### config.mk
export PLATFORM = ihp-sg13g2
export DESIGN_NAME = hsv_adjust_ctrl
export DESIGN_NICKNAME = d
export VERILOG_FILES = /design/src/rtl/hsv_pkg.sv /design/src/rtl/hsv_gain_sat.sv /design/src/rtl/hsv_adjust_ctrl.sv
export SDC_FILE = /design/constraint.sdc
export NUM_CORES = 1
export LEC_CHECK = 0
export ABC_AREA = 0
export CORE_ASPECT_RATIO = 2
export CORE_UTILIZATION = 36
export CTS_BUF_LIST = sg13g2_buf_4 sg13g2_buf_8 sg13g2_buf_16
export DETAILED_ROUTE_END_ITERATION = 6
export DONT_BUFFER_PORTS = 1
export PLACE_DENSITY = 0.5
export SYNTH_ARGS = -nofsm -noshare
export SYNTH_HDL_FRONTEND = slang
export SYNTH_SLANG_ARGS = --single-unit
### constraint.sdc
create_clock -name clk -period 4.5 [get_ports clk]
set_input_delay 0.9 -clock clk [delete_from_list [all_inputs] [get_ports clk]]
set_output_delay 0.9 -clock clk [all_outputs]
set_load 0.01 [all_outputs]
### src/rtl/hsv_pkg.sv
// Shared constants for the HSV adjust controller: register map,
// control-word bit positions, sideband layout and controller states.
package hsv_pkg;

  localparam logic [1:0] ADDR_HUE  = 2'd0;
  localparam logic [1:0] ADDR_SAT  = 2'd1;
  localparam logic [1:0] ADDR_VAL  = 2'd2;
  localparam logic [1:0] ADDR_CTRL = 2'd3;

  localparam int CTRL_EN     = 0;
  localparam int CTRL_COMMIT = 1;

  localparam int USER_SOF = 0;

  typedef enum logic {
    RUN  = 1'b0,
    PEND = 1'b1
  } ctrl_state_e;

endpackage

### src/rtl/hsv_gain_sat.sv
// One gain lane: stage 0 registers the full-width product, stage 1
// registers the fixed-point shift and clamp to the component range.
module hsv_gain_sat #(
  parameter int HSV_DEPTH  = 8,
  parameter int GAIN_WIDTH = 8,
  parameter int GAIN_FRAC  = 6
) (
  input  logic                  clk,
  input  logic                  reset,
  input  logic                  ld_p0_i,
  input  logic                  ld_p1_i,
  input  logic [HSV_DEPTH-1:0]  comp_i,
  input  logic [GAIN_WIDTH-1:0] gain_i,
  output logic [HSV_DEPTH-1:0]  comp_o
);

  localparam int PROD_W = HSV_DEPTH + GAIN_WIDTH;

  logic [PROD_W-1:0]    prod_p0;
  logic [HSV_DEPTH-1:0] res_p1;

  // Drop the fractional bits, then clamp anything above full scale.
  function automatic logic [HSV_DEPTH-1:0] shift_sat(input logic [PROD_W-1:0] prod);
    logic [PROD_W-1:0] shifted;
    shifted = prod >> GAIN_FRAC;
    if (|shifted[PROD_W-1:HSV_DEPTH])
      return '1;
    else
      return shifted[HSV_DEPTH-1:0];
  endfunction

  // Stage 0: full-precision product, captured only for accepted beats.
  always_ff @(posedge clk) begin
    if (ld_p0_i)
      prod_p0 <= PROD_W'(comp_i) * PROD_W'(gain_i);
  end

  // Stage 1: shift and saturate; this register drives the block output.
  always_ff @(posedge clk) begin
    if (reset)
      res_p1 <= '0;
    else if (ld_p1_i)
      res_p1 <= shift_sat(prod_p0);
  end

  assign comp_o = res_p1;

endmodule

### src/rtl/hsv_adjust_ctrl.sv
// Frame-synchronous HSV adjust: shadow/active settings committed on SOF,
// applied to the pixel stream through a 2-stage valid/ready pipeline.
module hsv_adjust_ctrl
  import hsv_pkg::*;
#(
  parameter int HSV_DEPTH  = 8,
  parameter int GAIN_WIDTH = 8,
  parameter int GAIN_FRAC  = 6
) (
  input  logic                   clk,
  input  logic                   reset,
  input  logic                   in_valid,
  input  logic [3*HSV_DEPTH-1:0] in_data,
  input  logic [7:0]             in_user,
  output logic                   out_valid,
  output logic [3*HSV_DEPTH-1:0] out_data,
  output logic [7:0]             out_user,
  input  logic                   in_ready,
  output logic                   out_ready,
  input  logic                   cfg_we,
  input  logic [1:0]             cfg_addr,
  input  logic [7:0]             cfg_wdata,
  output logic                   cfg_pending,
  output logic [15:0]            frame_cnt
);

  localparam logic [GAIN_WIDTH-1:0] GAIN_ONE = GAIN_WIDTH'(1 << GAIN_FRAC);

  // Settings: shadow (software view) and active (datapath view).
  logic [HSV_DEPTH-1:0]  hue_sh_q, hue_act_q;
  logic [GAIN_WIDTH-1:0] sat_sh_q, sat_act_q;
  logic [GAIN_WIDTH-1:0] val_sh_q, val_act_q;
  logic                  en_sh_q, en_act_q;

  ctrl_state_e state_q, state_d;
  logic [15:0] frame_cnt_q;

  // Pipeline control and data.
  logic                 vld_p0, vld_p1;
  logic [HSV_DEPTH-1:0] h_p0, h_p1;
  logic [7:0]           user_p0, user_p1;
  logic [HSV_DEPTH-1:0] s_p1, v_p1;

  logic running, accept, sof_acc, commit_now, commit_req, ld_p1;
  logic                  eff_en;
  logic [HSV_DEPTH-1:0]  eff_hue, hue_use, h_in;
  logic [GAIN_WIDTH-1:0] eff_sat, eff_val, sat_use, val_use;

  assign running    = in_ready | ~vld_p1;
  assign out_ready  = running;
  assign accept     = in_valid & running;
  assign sof_acc    = accept & in_user[USER_SOF];
  assign commit_now = (state_q == PEND) & sof_acc;
  assign commit_req = cfg_we & (cfg_addr == ADDR_CTRL) & cfg_wdata[CTRL_COMMIT];
  assign ld_p1      = running & vld_p0;

  // The committing SOF beat must already see the new settings, so it
  // bypasses the active registers that only update at this same edge.
  assign eff_en  = commit_now ? en_sh_q  : en_act_q;
  assign eff_hue = commit_now ? hue_sh_q : hue_act_q;
  assign eff_sat = commit_now ? sat_sh_q : sat_act_q;
  assign eff_val = commit_now ? val_sh_q : val_act_q;

  // Disabled means zero offset and unity gain: identical latency, and
  // (x * 1.0) >> GAIN_FRAC is exact, so data passes through unchanged.
  assign hue_use = eff_en ? eff_hue : '0;
  assign sat_use = eff_en ? eff_sat : GAIN_ONE;
  assign val_use = eff_en ? eff_val : GAIN_ONE;

  assign h_in = in_data[3*HSV_DEPTH-1 -: HSV_DEPTH];

  // Shadow registers: written directly by the config port.
  always_ff @(posedge clk) begin
    if (reset) begin
      hue_sh_q <= '0;
      sat_sh_q <= GAIN_ONE;
      val_sh_q <= GAIN_ONE;
      en_sh_q  <= 1'b0;
    end else if (cfg_we) begin
      case (cfg_addr)
        ADDR_HUE:  hue_sh_q <= HSV_DEPTH'(cfg_wdata);
        ADDR_SAT:  sat_sh_q <= GAIN_WIDTH'(cfg_wdata);
        ADDR_VAL:  val_sh_q <= GAIN_WIDTH'(cfg_wdata);
        default:   en_sh_q  <= cfg_wdata[CTRL_EN];
      endcase
    end
  end

  // Active registers: copied from pre-write shadow values on a committing SOF.
  always_ff @(posedge clk) begin
    if (reset) begin
      hue_act_q <= '0;
      sat_act_q <= GAIN_ONE;
      val_act_q <= GAIN_ONE;
      en_act_q  <= 1'b0;
    end else if (commit_now) begin
      hue_act_q <= hue_sh_q;
      sat_act_q <= sat_sh_q;
      val_act_q <= val_sh_q;
      en_act_q  <= en_sh_q;
    end
  end

  // Controller next state: a fresh request always wins over a same-cycle SOF.
  always_comb begin
    state_d = state_q;
    if (commit_req)
      state_d = PEND;
    else if (commit_now)
      state_d = RUN;
  end

  // Controller state and SOF counter.
  always_ff @(posedge clk) begin
    if (reset) begin
      state_q     <= RUN;
      frame_cnt_q <= '0;
    end else begin
      state_q <= state_d;
      if (sof_acc)
        frame_cnt_q <= frame_cnt_q + 16'd1;
    end
  end

  // ---- stage 0: hue add (multiply lives in the gain lanes) ----
  // Stage 0 valid advances whenever the pipe runs.
  always_ff @(posedge clk) begin
    if (reset)
      vld_p0 <= 1'b0;
    else if (running)
      vld_p0 <= in_valid;
  end

  // Stage 0 data loads only for accepted beats; bubbles keep old contents.
  always_ff @(posedge clk) begin
    if (accept) begin
      h_p0    <= h_in + hue_use;
      user_p0 <= in_user;
    end
  end

  // ---- stage 1: shift/saturate, output registers ----
  // Stage 1 valid advances whenever the pipe runs.
  always_ff @(posedge clk) begin
    if (reset)
      vld_p1 <= 1'b0;
    else if (running)
      vld_p1 <= vld_p0;
  end

  // Stage 1 hue and sideband, cleared on reset since they face the output.
  always_ff @(posedge clk) begin
    if (reset) begin
      h_p1    <= '0;
      user_p1 <= '0;
    end else if (ld_p1) begin
      h_p1    <= h_p0;
      user_p1 <= user_p0;
    end
  end

  hsv_gain_sat #(
    .HSV_DEPTH (HSV_DEPTH),
    .GAIN_WIDTH(GAIN_WIDTH),
    .GAIN_FRAC (GAIN_FRAC)
  ) u_sat (
    .clk    (clk),
    .reset  (reset),
    .ld_p0_i(accept),
    .ld_p1_i(ld_p1),
    .comp_i (in_data[2*HSV_DEPTH-1 -: HSV_DEPTH]),
    .gain_i (sat_use),
    .comp_o (s_p1)
  );

  hsv_gain_sat #(
    .HSV_DEPTH (HSV_DEPTH),
    .GAIN_WIDTH(GAIN_WIDTH),
    .GAIN_FRAC (GAIN_FRAC)
  ) u_val (
    .clk    (clk),
    .reset  (reset),
    .ld_p0_i(accept),
    .ld_p1_i(ld_p1),
    .comp_i (in_data[HSV_DEPTH-1:0]),
    .gain_i (val_use),
    .comp_o (v_p1)
  );

  assign out_valid   = vld_p1;
  assign out_data    = {h_p1, s_p1, v_p1};
  assign out_user    = user_p1;
  assign cfg_pending = (state_q == PEND);
  assign frame_cnt   = frame_cnt_q;

endmodule

==> results_dict.tcl, run 1 <==
set metrics [dict create \
    synth_largest_area_cell "dfrbpq_1" \
    firstDrtPassIters 5 \
    layout_common_cells "341 x nand2_1, 141 x o21ai_1, 137 x dfrbpq_1, 137 x tiehi, 135 x xnor2_1" \
    die_h_um 402.4 \
    dr_total_vias 12528 \
    fin_crit_sh_pct 88.13 \
    fin_nets 1994 \
    stdcell_count 1954 \
    initial_core_util_pct 36.52 \
    grt-ovfl-total 0 \
    numClockSinks 137 \
    rows 96 \
    ys_warn_count 1 \
    relSlewSlack_pct 78.39 \
    cp-end-kind "register" \
    p_leak_nw 2641 \
    grt_pass1_wl_mm 83.32 \
    syn-cell-area_um2 24300 \
    synth.area.mux_share_pct 5.324 \
    globalplace.congestion 0.4747 \
    ios 98 \
    worst_pin_slew_ns 0.5417 \
    die_w_um 218.7 \
    setup_viol 0 \
    cts_buffers 49 \
    postCtsSetupBuffers 0 \
    tns_ns 0 \
    core_region_area_um2 66540 \
    fill_cells 4307 \
    avgSynthCellArea_um2 12.86 \
    min_path_type "register to register" \
    final-max-slew-violation-count 0 \
    pre_cts_ws_ns 0.2588 \
    track_usage_pct 8.300 \
    clkSlewWorstSetupHoldPaths_ns 0.02 \
    fin_crit_ns 3.966 \
    dieArea_um2 88010 \
    outcome "complete, but fails checks" \
    postCtsResizedCells 0 \
    taps 0 \
    drive_above_1_share_pct 4.094 \
    setup_ws_ns 0.5344 \
    cts_tree "done" \
    first_global_vias 11600 \
    wl_per_cell_um 28.42 \
    grt_max_degree 102 \
    synth_flop_cell "dfrbpq_1" \
    worst-path-max-fanout 7 \
    synth_comb_area_leader "simple AND/OR/NAND/NOR gates" \
    synth_compound_area_share_pct 14.89 \
    critical_path_required_ns 4.67 \
    drv_cap 0 \
    io_buffers 0 \
    first_iter_violations 811 \
    finClkSkew_ns 0.02418 \
    antenna_found_initial 0 \
    drc_errors 0 \
    synth_cell_types 41 \
    clock_latency_ns 0.31 \
    syn2layout_area_growth_pct 7.213 \
    dp_cells 1896 \
    synth-xor-area-share_pct 11.17 \
    diodes 0 \
    synth-simple-area-share_pct 30.59 \
    violations "max-fanout violations" \
    hold_viol 0 \
    crit_type "input pin to register" \
    rsz0062_at_grt "no" \
    startpoint_type "input pin" \
    cts_root_buf "buf_16" \
    htreeDepth 5 \
    wl_mm 55.53 \
    final_common_cell "nand2_1" \
    syn_inst 1890 \
    cts_buffer_depth 3 \
    antenna_left 0 \
    powerDensity_nw_per_um2 156.3 \
    synth_top_area_share_pct 27.62 \
    synth_area_leaders "dfrbpq_1 28%, nand2_1 10%, xnor2_1 8.1%, o21ai_1 5.3%, mux2_1 5.0%" \
    arrival_ns 4.13 \
    holdBufCountCts 0 \
    dpl-instance-area_um2 23780 \
    synth_seq_cells 137 \
    ir_drop_uv 2868 \
    fin_area_um2 26050 \
    fmax_mhz 252.2 \
    hpwl_mm 44.58 \
    vias_per_cell 6.411 \
    drv_fanout 1 \
    ys_seq_area_share_pct 27.62 \
]
-- area by class of cell --
| cell class | count | area [um2] | share of cell area, % |
|---|---|---|---|
| flip-flops and latches | 137 | 6711 | 25.76 |
| tie cells | 137 | 994.3 | 3.817 |
| clock inverters | 9 | 48.99 | 0.1880 |
| repair buffers | 103 | 783.8 | 3.009 |
| multi-input cells | 1479 | 15060 | 57.81 |
| inverters | 40 | 230.4 | 0.8845 |
| clock buffers | 49 | 2223 | 8.532 |
-- sequential cells by signal (all words and copies together), names as in the netlist --
| name | count |
|---|---|
| out_valid | 1 |
| h_p0 | 8 |
| frame_cnt | 16 |
| sat_act_q | 8 |
| user_p0 | 8 |
| hue_act_q | 8 |
| val_sh_q | 8 |
| en_sh_q | 1 |
| val_act_q | 8 |
| cfg_pending | 1 |
| u_sat.comp_o | 8 |
| u_val.comp_o | 8 |
| out_user | 8 |
| en_act_q | 1 |
| u_val.prod_p0 | 10 |
| u_sat.prod_p0 | 10 |
| sat_sh_q | 8 |
| h_p1 | 8 |
| hue_sh_q | 8 |
| vld_p0 | 1 |
-- Yosys cell counts (5+ instances only) --
| cell | instances |
|---|---|
| or4_1 | 6 |
| or2_1 | 24 |
| a22oi_1 | 33 |
| a21oi_1 | 119 |
| nand2b_1 | 36 |
| a221oi_1 | 38 |
| mux2_1 | 67 |
| dfrbpq_1 | 137 |
| nand4_1 | 30 |
| nand3b_1 | 12 |
| nand3_1 | 48 |
| nand2_2 | 6 |
| a21o_1 | 24 |
| xnor2_1 | 135 |
| buf_4 | 19 |
| nor2b_1 | 30 |
| and2_1 | 78 |
| or3_1 | 8 |
| inv_1 | 39 |
| buf_1 | 156 |
| nor2_2 | 5 |
| buf_2 | 38 |
| nor3_1 | 50 |
| o21ai_1 | 141 |
| and4_1 | 12 |
| nand2_1 | 341 |
| buf_8 | 17 |
| nor2_1 | 120 |
| and3_1 | 19 |
| nor4_1 | 31 |
| xor2_1 | 52 |
-- worst max-delay path, stage by stage --
cell,delay (ns)
nor2b_2,0.07
inv_8,0.04
buf_1,0.22
and4_1,0.23
a21o_1,0.17
buf_1,0.19
nand2_1,0.19
xor2_1,0.25
nand3_1,0.18
and2_1,0.13
a221oi_1,0.21
xnor2_1,0.25
nor3_2,0.12
o21ai_1,0.18
nor3_2,0.08
or4_1,0.25
or3_1,0.22
o21ai_1,0.14
mux2_1,0.11
-- path summary, 6_finish.rpt --
check                                         end  slack, ns  startpoint  cells past startpoint
worst min register to register            h_p0[1]       0.28     h_p0[1]                      2
worst min-delay path                      h_p0[1]       0.28     h_p0[1]                      2
worst max register to register  u_val.prod_p0[15]       0.85   out_valid                     19
worst max-delay path            u_val.prod_p0[15]       0.53    in_ready                     19
-- metrics by stage --
stage | total power, mW | utilization [%] | hold WS, ns
floorplan | 1.918 | - | 0.2624
global placement | 1.932 | 35.74 | 0.2737
detailed placement | 1.934 | 35.74 | 0.2760
CTS | 4.108 | 39.15 | 0.2837
global route | 4.197 | 39.15 | 0.2947
finish | 4.072 | 39.15 | 0.2794
-- power by group --
group          switching, mW  internal (mW)  total [mW]
clock network          0.567           1.58        2.15
registers             0.0313           1.72        1.75
logic                  0.108         0.0664       0.174
-- kinds of logic after synthesis --
logic type / after synthesis
flops: 137
compound gates: 358
other cells: 1
mux: 70
xor+xnor: 187
simple gates: 864
buf+inv: 273
-- metal layers --
layer,routed length [um],track usage [%],vias up
Metal5,2,0,-
Metal2,33090,24.58,5700
Metal3,18730,9.742,424
Metal1,-,-,6402
Metal4,3707,0.6025,2
Note: power is estimated with default switching activity, not from simulation.
==> inputs of run 2 (changes only) <==
--- a/config.mk
+++ b/config.mk
@@ -14,4 +14,5 @@
 export PLACE_DENSITY = 0.5
 export SYNTH_ARGS = -nofsm -noshare
 export SYNTH_HDL_FRONTEND = slang
+export SYNTH_HIERARCHICAL = 1
 export SYNTH_SLANG_ARGS = --single-unit
==> run 2 against run 1 <==
Effect of this change:
- combinational power decreased by 9%
- critical path type unchanged
- final area decreased by 12%
- flip-flop and latch count unchanged
- hold slack got worse by 0.0015 ns
- highest routed layer unchanged
- register-to-register slack improved by 0.06 ns
- the flow still finishes with violations (max-fanout violations)
- non-clock buffer count decreased by 38
- synthesized cell count decreased by 22%
==> results_dict.tcl, run 2 <==
set metrics [dict create \
    antenna_found_initial 0 \
    multiInputGateArea_um2 12230 \
    crit_type "input pin to register" \
    rows 87 \
    final-max-slew-violation-count 0 \
    synth_seq_cells 137 \
    arrival_ns 4.22 \
    ir_drop_uv 3560 \
    critical_path_required_ns 4.65 \
    min_path_type "register to register" \
    first_iter_violations 440 \
    globalplace.congestion 0.4901 \
    wl_mm 41.26 \
    startpoint_type "input pin" \
    ys_warn_count 5 \
    p_leak_nw 2093 \
    grt_max_degree 102 \
    synth_cell_types 35 \
    ys_seq_area_share_pct 33.43 \
    antenna_left 0 \
    ios 98 \
    grt_pass1_wl_mm 64.12 \
    dp_cells 1570 \
    fill_cells 3519 \
    synth_top_area_share_pct 33.43 \
    wl_per_cell_um 25.33 \
    fmax_mhz 245.8 \
    numClockSinks 137 \
    taps 0 \
    stdcell_count 1629 \
    cts_buffer_depth 3 \
    wl_metal2_mm 25.37 \
    hold_viol 0 \
    routed-wl-metal3_mm 14.86 \
    cp-end-kind "register" \
    core_region_area_um2 54770 \
    cts_tree "done" \
    first_global_vias 9284 \
    track_usage_pct 7.424 \
    drc_errors 0 \
    holdBufCountCts 0 \
    fin_crit_sh_pct 90.40 \
    finClkSkew_ns 0.008887 \
    ff_latch_area_um2 6711 \
    yosysMostFrequentCell "nand2_1" \
    powerDensity_nw_per_um2 177.2 \
    synth_flop_cell "dfrbpq_1" \
    hpwl_mm 32.79 \
    cts_buffers 49 \
    setup_viol 0 \
    wl_metal4_mm 1.004 \
    tns_ns 0 \
    vias_per_cell 5.950 \
    avgSynthCellArea_um2 13.61 \
    synthTopCellsByCount "287 x nand2_1, 137 x dfrbpq_1, 125 x xnor2_1, 115 x a21oi_1, 114 x o21ai_1" \
    grt-ovfl-total 0 \
    syn-cell-area_um2 20080 \
    clkSlewWorstSetupHoldPaths_ns 0.02 \
    drv_cap 0 \
    initial_core_util_pct 36.66 \
    die_h_um 369 \
    dieArea_um2 74540 \
    synth_area_leaders "dfrbpq_1 33%, nand2_1 10%, xnor2_1 9.0%, a21oi_1 5.2%, o21ai_1 5.2%" \
    worst-path-max-fanout 7 \
    worst_pin_slew_ns 0.3472 \
    htreeDepth 5 \
    fin_crit_ns 4.068 \
    firstDrtPassIters 4 \
    die_w_um 202 \
    io_buffers 0 \
    dr_total_vias 9693 \
    relSlewSlack_pct 86.15 \
    final_common_cell "nand2_1" \
    syn_inst 1475 \
    drive_above_1_share_pct 3.990 \
    syn2layout_area_growth_pct 13.58 \
    clock_latency_ns 0.29 \
    violations "max-fanout violations" \
    outcome "complete, but fails checks" \
    largest_reg_flops 16 \
    cts_root_buf "buf_16" \
    rsz0062_at_grt "no" \
    layout_common_cells "287 x nand2_1, 137 x dfrbpq_1, 137 x tiehi, 125 x xnor2_1, 115 x a21oi_1" \
    diodes 0 \
    drv_fanout 1 \
    fin_nets 1669 \
    synth_largest_area_cell "dfrbpq_1" \
]
-- run 2: cell types whose count changed after synthesis, sizes merged, moves of 27 or more --
cell | previous run | this run
nor2 | 125 | 90
nor3 | 54 | 13
and2 | 78 | 49
o21ai | 141 | 114
nand2 | 347 | 291
buf | 233 | 103
-- run 2: stage by stage --
stage | total power, mW | hold WS (ns) | instance area [um2] | utilization [%] | setup WS (ns)
3_5_place_dp | 1.918 | 0.2766 | 20530 | 37.47 | 0.06031
2_1_floorplan | 1.903 | 0.2624 | 21050 | - | 0.6476
6_report | 4.042 | 0.2779 | 22810 | 41.64 | 0.4320
4_1_cts | 4.070 | 0.2728 | 22800 | 41.62 | 0.4026
5_1_grt | 4.159 | 0.2939 | 22810 | 41.64 | 0.004705
3_3_place_gp | 1.915 | 0.2736 | 20530 | 37.47 | 0.1232
-- run 2: repair_timing --
item,4_1_cts,5_1_grt
setup buffers,0,1
setup endpoints to repair,0,4
gates resized for setup,0,0
-- run 2: area by class of cell --
class,count,area share [%]
tie cells,137,4.360
flip-flops and latches,137,29.43
multi-input cells,1209,53.61
repair buffers,65,2.092
inverters,23,0.5489
clock inverters,9,0.2148
clock buffers,49,9.745
-- run 2: metal layers --
layer,track usage [%],up-vias,share of wire (%)
Metal3,9.392,178,36
Metal2,21.63,4292,61
Metal1,-,5221,-
Metal5,0,-,0.056
Metal4,0.1005,2,2.4
-- run 2: cell families after synthesis --
logic type	synth area share, %
xor gates and xnor gates	13.08
AOI/OAI and AO/OA	14.07
DFF	33.43
and+or+nand+nor	29.13
muxes	4.608
other	0.1084
buffers and inverters	5.575
-- run 2: path summary, 6_finish.rpt --
path | to | slack (ns) | cells after the start | startpoint
min | h_p0[1] | 0.28 | 2 | h_p0[1]
max reg2reg | u_val/prod_p0[14] | 0.91 | 21 | cfg_pending
max | u_val/prod_p0[14] | 0.43 | 22 | in_user[0]
min reg2reg | h_p0[1] | 0.28 | 2 | h_p0[1]
-- run 2: worst max-delay path, cell delays in order --
cell      delay [ns]
and2_1          0.14
nand3_1         0.20
buf_1           0.20
buf_1           0.18
mux2_1          0.18
and2_1          0.16
buf_1           0.21
nand2_1         0.13
o21ai_1         0.24
xnor2_1         0.18
and2_1          0.11
mux2_1          0.13
o21ai_1         0.19
nand3_1         0.12
a21o_1          0.17
a22oi_1         0.10
a221oi_1        0.09
buf_2           0.12
o21ai_1         0.11
buf_1           0.13
a21oi_1         0.09
nor4_2          0.13
-- run 2: where the power goes --
group | internal (mW) | switching [mW]
clock network | 1.58 | 0.555
logic | 0.0668 | 0.0923
registers | 1.72 | 0.0291
==> inputs of run 3 (changes only) <==
--- a/config.mk
+++ b/config.mk
@@ -9,9 +9,12 @@
 export CORE_ASPECT_RATIO = 2
 export CORE_UTILIZATION = 36
 export CTS_BUF_LIST = sg13g2_buf_4 sg13g2_buf_8 sg13g2_buf_16
+export CTS_CLUSTER_DIAMETER = 60
 export DETAILED_ROUTE_END_ITERATION = 6
 export DONT_BUFFER_PORTS = 1
 export PLACE_DENSITY = 0.5
+export REMOVE_ABC_BUFFERS = 1
+export SETUP_SLACK_MARGIN = 0.1
 export SYNTH_ARGS = -nofsm -noshare
 export SYNTH_HDL_FRONTEND = slang
 export SYNTH_HIERARCHICAL = 1
==> run 3 against run 2 <==
Effect of this change:
- the flow still finishes with violations (max-fanout violations)
- final area rose by 1.1%
- combinational power rose by 3%
- final cell count rose by 1.7%
- count of clock-buffer cells in the layout did not move
- non-clock buffer count rose by 27
- via count rose by 3.2%
- routed wire length rose by 5.8%
- core utilization rose by 0.46 points
- global-route usage rose by 0.38 points
- critical path depth fell by 1
- register-to-register slack barely moved
- die area did not move
==> results_dict.tcl, run 3 (synthesized netlist as in run 2, its figures left out) <==
set metrics [dict create \
    cp-end-kind "register" \
    wl_metal2_mm 26.65 \
    outcome "complete, but fails checks" \
    first_global_vias 9390 \
    reg2reg_slack_ns 0.90 \
    dieArea_um2 74540 \
    p_int_mw 3.365 \
    power_frac_comb_pct 4.1 \
    cts_root_buf "buf_16" \
    crit_end "u_val/prod_p0[14]" \
    syn2layout_area_growth_pct 14.83 \
    p_leak_nw 2091 \
    routed-wl-metal3_mm 15.38 \
    power.switching_mw 0.6685 \
    wl_metal4_mm 1.615 \
    layout_common_cells "287 x nand2_1, 137 x dfrbpq_1, 137 x tiehi, 125 x xnor2_1" \
    taps 0 \
    wl_mm 43.65 \
    grt-ovfl-total 0 \
    fin_crit_sh_pct 90.77 \
    violations "max-fanout violations" \
    grt_util_metal3_pct 9.579 \
    grt_max_degree 102 \
    crit_start "in_user[0]" \
    worst-path-max-fanout 7 \
    fin_area_um2 23060 \
    clkSlewWorstSetupHoldPaths_ns 0.02 \
    fin_nets 1696 \
    cts_tree "done" \
    antenna_found_initial 0 \
    reg2reg_depth 21 \
    powerDensity_nw_per_um2 175.0 \
    dpl-instance-area_um2 20760 \
    drv_cap 0 \
    drv_fanout 1 \
    rsz0062_at_grt "no" \
    track_usage_pct 7.803 \
    fin_crit_ns 4.084 \
    drc_errors 0 \
    core_region_area_um2 54770 \
    relSlewSlack_pct 84.43 \
    dr_total_vias 10003 \
    arrival_ns 4.24 \
    p_seq_share_pct 43.2 \
    io_buffers 0 \
    min_path_type "register to register" \
    busiest_layer "Metal2" \
    vias_per_cell 6.040 \
    antenna_left 0 \
    critical_path_required_ns 4.65 \
    whs_path_depth 2 \
    fmax_mhz 244.8 \
    hold_viol 0 \
    cts_buffer_depth 3 \
    crit_type "input pin to register" \
    wl_per_cell_um 26.36 \
    numClockSinks 137 \
    reg2reg_from "out_valid" \
    first_iter_violations 498 \
    r2r_end "u_val/prod_p0[14]" \
    largest_reg_flops 16 \
    final_common_cell "nand2_1" \
    grt_pass1_wl_mm 66.66 \
    ios 98 \
    rows 87 \
    holdBufCountCts 0 \
    finClkSkew_ns 0.01809 \
    grt_use_metal4_pct 0.08867 \
    diodes 0 \
    power_frac_clock_pct 52.7 \
    finish.utilization_pct 42.09 \
    cts_buffers 49 \
    drive_above_1_share_pct 4.952 \
    firstDrtPassIters 5 \
    clock_latency_ns 0.30 \
    die_w_um 202 \
    worst_pin_slew_ns 0.3903 \
    tns_ns 0 \
    setup_viol 0 \
    die_h_um 369 \
    initial_core_util_pct 36.66 \
    use_metal2_pct 23.13 \
    hpwl_mm 35.15 \
    final-max-slew-violation-count 0 \
    startpoint_type "input pin" \
    ir_drop_uv 5493 \
    htreeDepth 5 \
    globalplace.congestion 0.4833 \
    swShare_pct 16.57 \
]
-- run 3: cell count changes in the layout (fill, tap and decap cells not counted), sizes merged --
cell  before  now
buf      114  141
-- run 3: how the worst min path moves through the flow --
stage            start       to
6_report       h_p0[5]  h_p0[5]
5_1_grt        h_p0[5]  h_p0[5]
4_1_cts        h_p0[1]  h_p0[1]
3_5_place_dp   h_p0[1]  h_p0[1]
3_3_place_gp   h_p0[5]  h_p0[5]
2_1_floorplan  h_p0[0]  h_p0[0]
-- run 3: stage by stage --
stage          std cells  total power, mW  hold WS (ns)  setup WS, ns
4_1_cts             1654            4.064        0.2826        0.3280
3_5_place_dp        1596            1.920        0.2762       0.02079
5_1_grt             1656            4.153        0.2972        0.1224
6_report            1656            4.036        0.2788        0.4156
2_1_floorplan       1506            1.875        0.2624       -0.2099
3_3_place_gp        1596            1.918        0.2723       0.05019
-- run 3: worst max-delay path, cell delays in order --
cell and delay (ns):
and2_1 0.13, nand3_1 0.19, buf_2 0.17, buf_2 0.14, mux2_1 0.16, and2_1 0.17, buf_1 0.13, a22oi_1 0.08
o21ai_1 0.28, xnor2_1 0.22, xor2_1 0.16, xnor2_1 0.18, xnor2_1 0.16, nor2b_2 0.15, nor2_2 0.05, o21ai_1 0.20
a221oi_1 0.12, buf_2 0.12, o21ai_1 0.23, a21oi_1 0.14, nor4_2 0.14
-- run 3: timing repair --
item                                    in CTS  in global routing
gates resized for setup                      0                  2
hold endpoints to repair                     0                  0
setup buffers                                0                  2
endpoints found under the setup margin       0                  2
-- run 3: layer usage --
| layer | vias up | part of all wire, % |
|---|---|---|
| Metal5 | - | 0.0092 |
| Metal3 | 239 | 35 |
| Metal1 | 5282 | - |
| Metal4 | 2 | 3.7 |
| Metal2 | 4480 | 61 |
-- run 3: final cells by class --
class,instances,area (um2)
clock inverter,9,48.99
clock buffer,49,2223
multi-input combinational,1209,12230
sequential,137,6711
tie,137,994.3
inverter,23,125.2
fill,3485,31720
timing repair buffer,92,720.3
-- run 3: power by group through the flow --
stage / logic (mW) / clock network (mW) / registers [mW]
global route: 0.186 / 2.22 / 1.75
CTS: 0.164 / 2.15 / 1.75
detailed placement: 0.163 / 0 / 1.76
finish: 0.164 / 2.13 / 1.74
global placement: 0.161 / 0 / 1.76
floorplan: 0.129 / 0 / 1.75
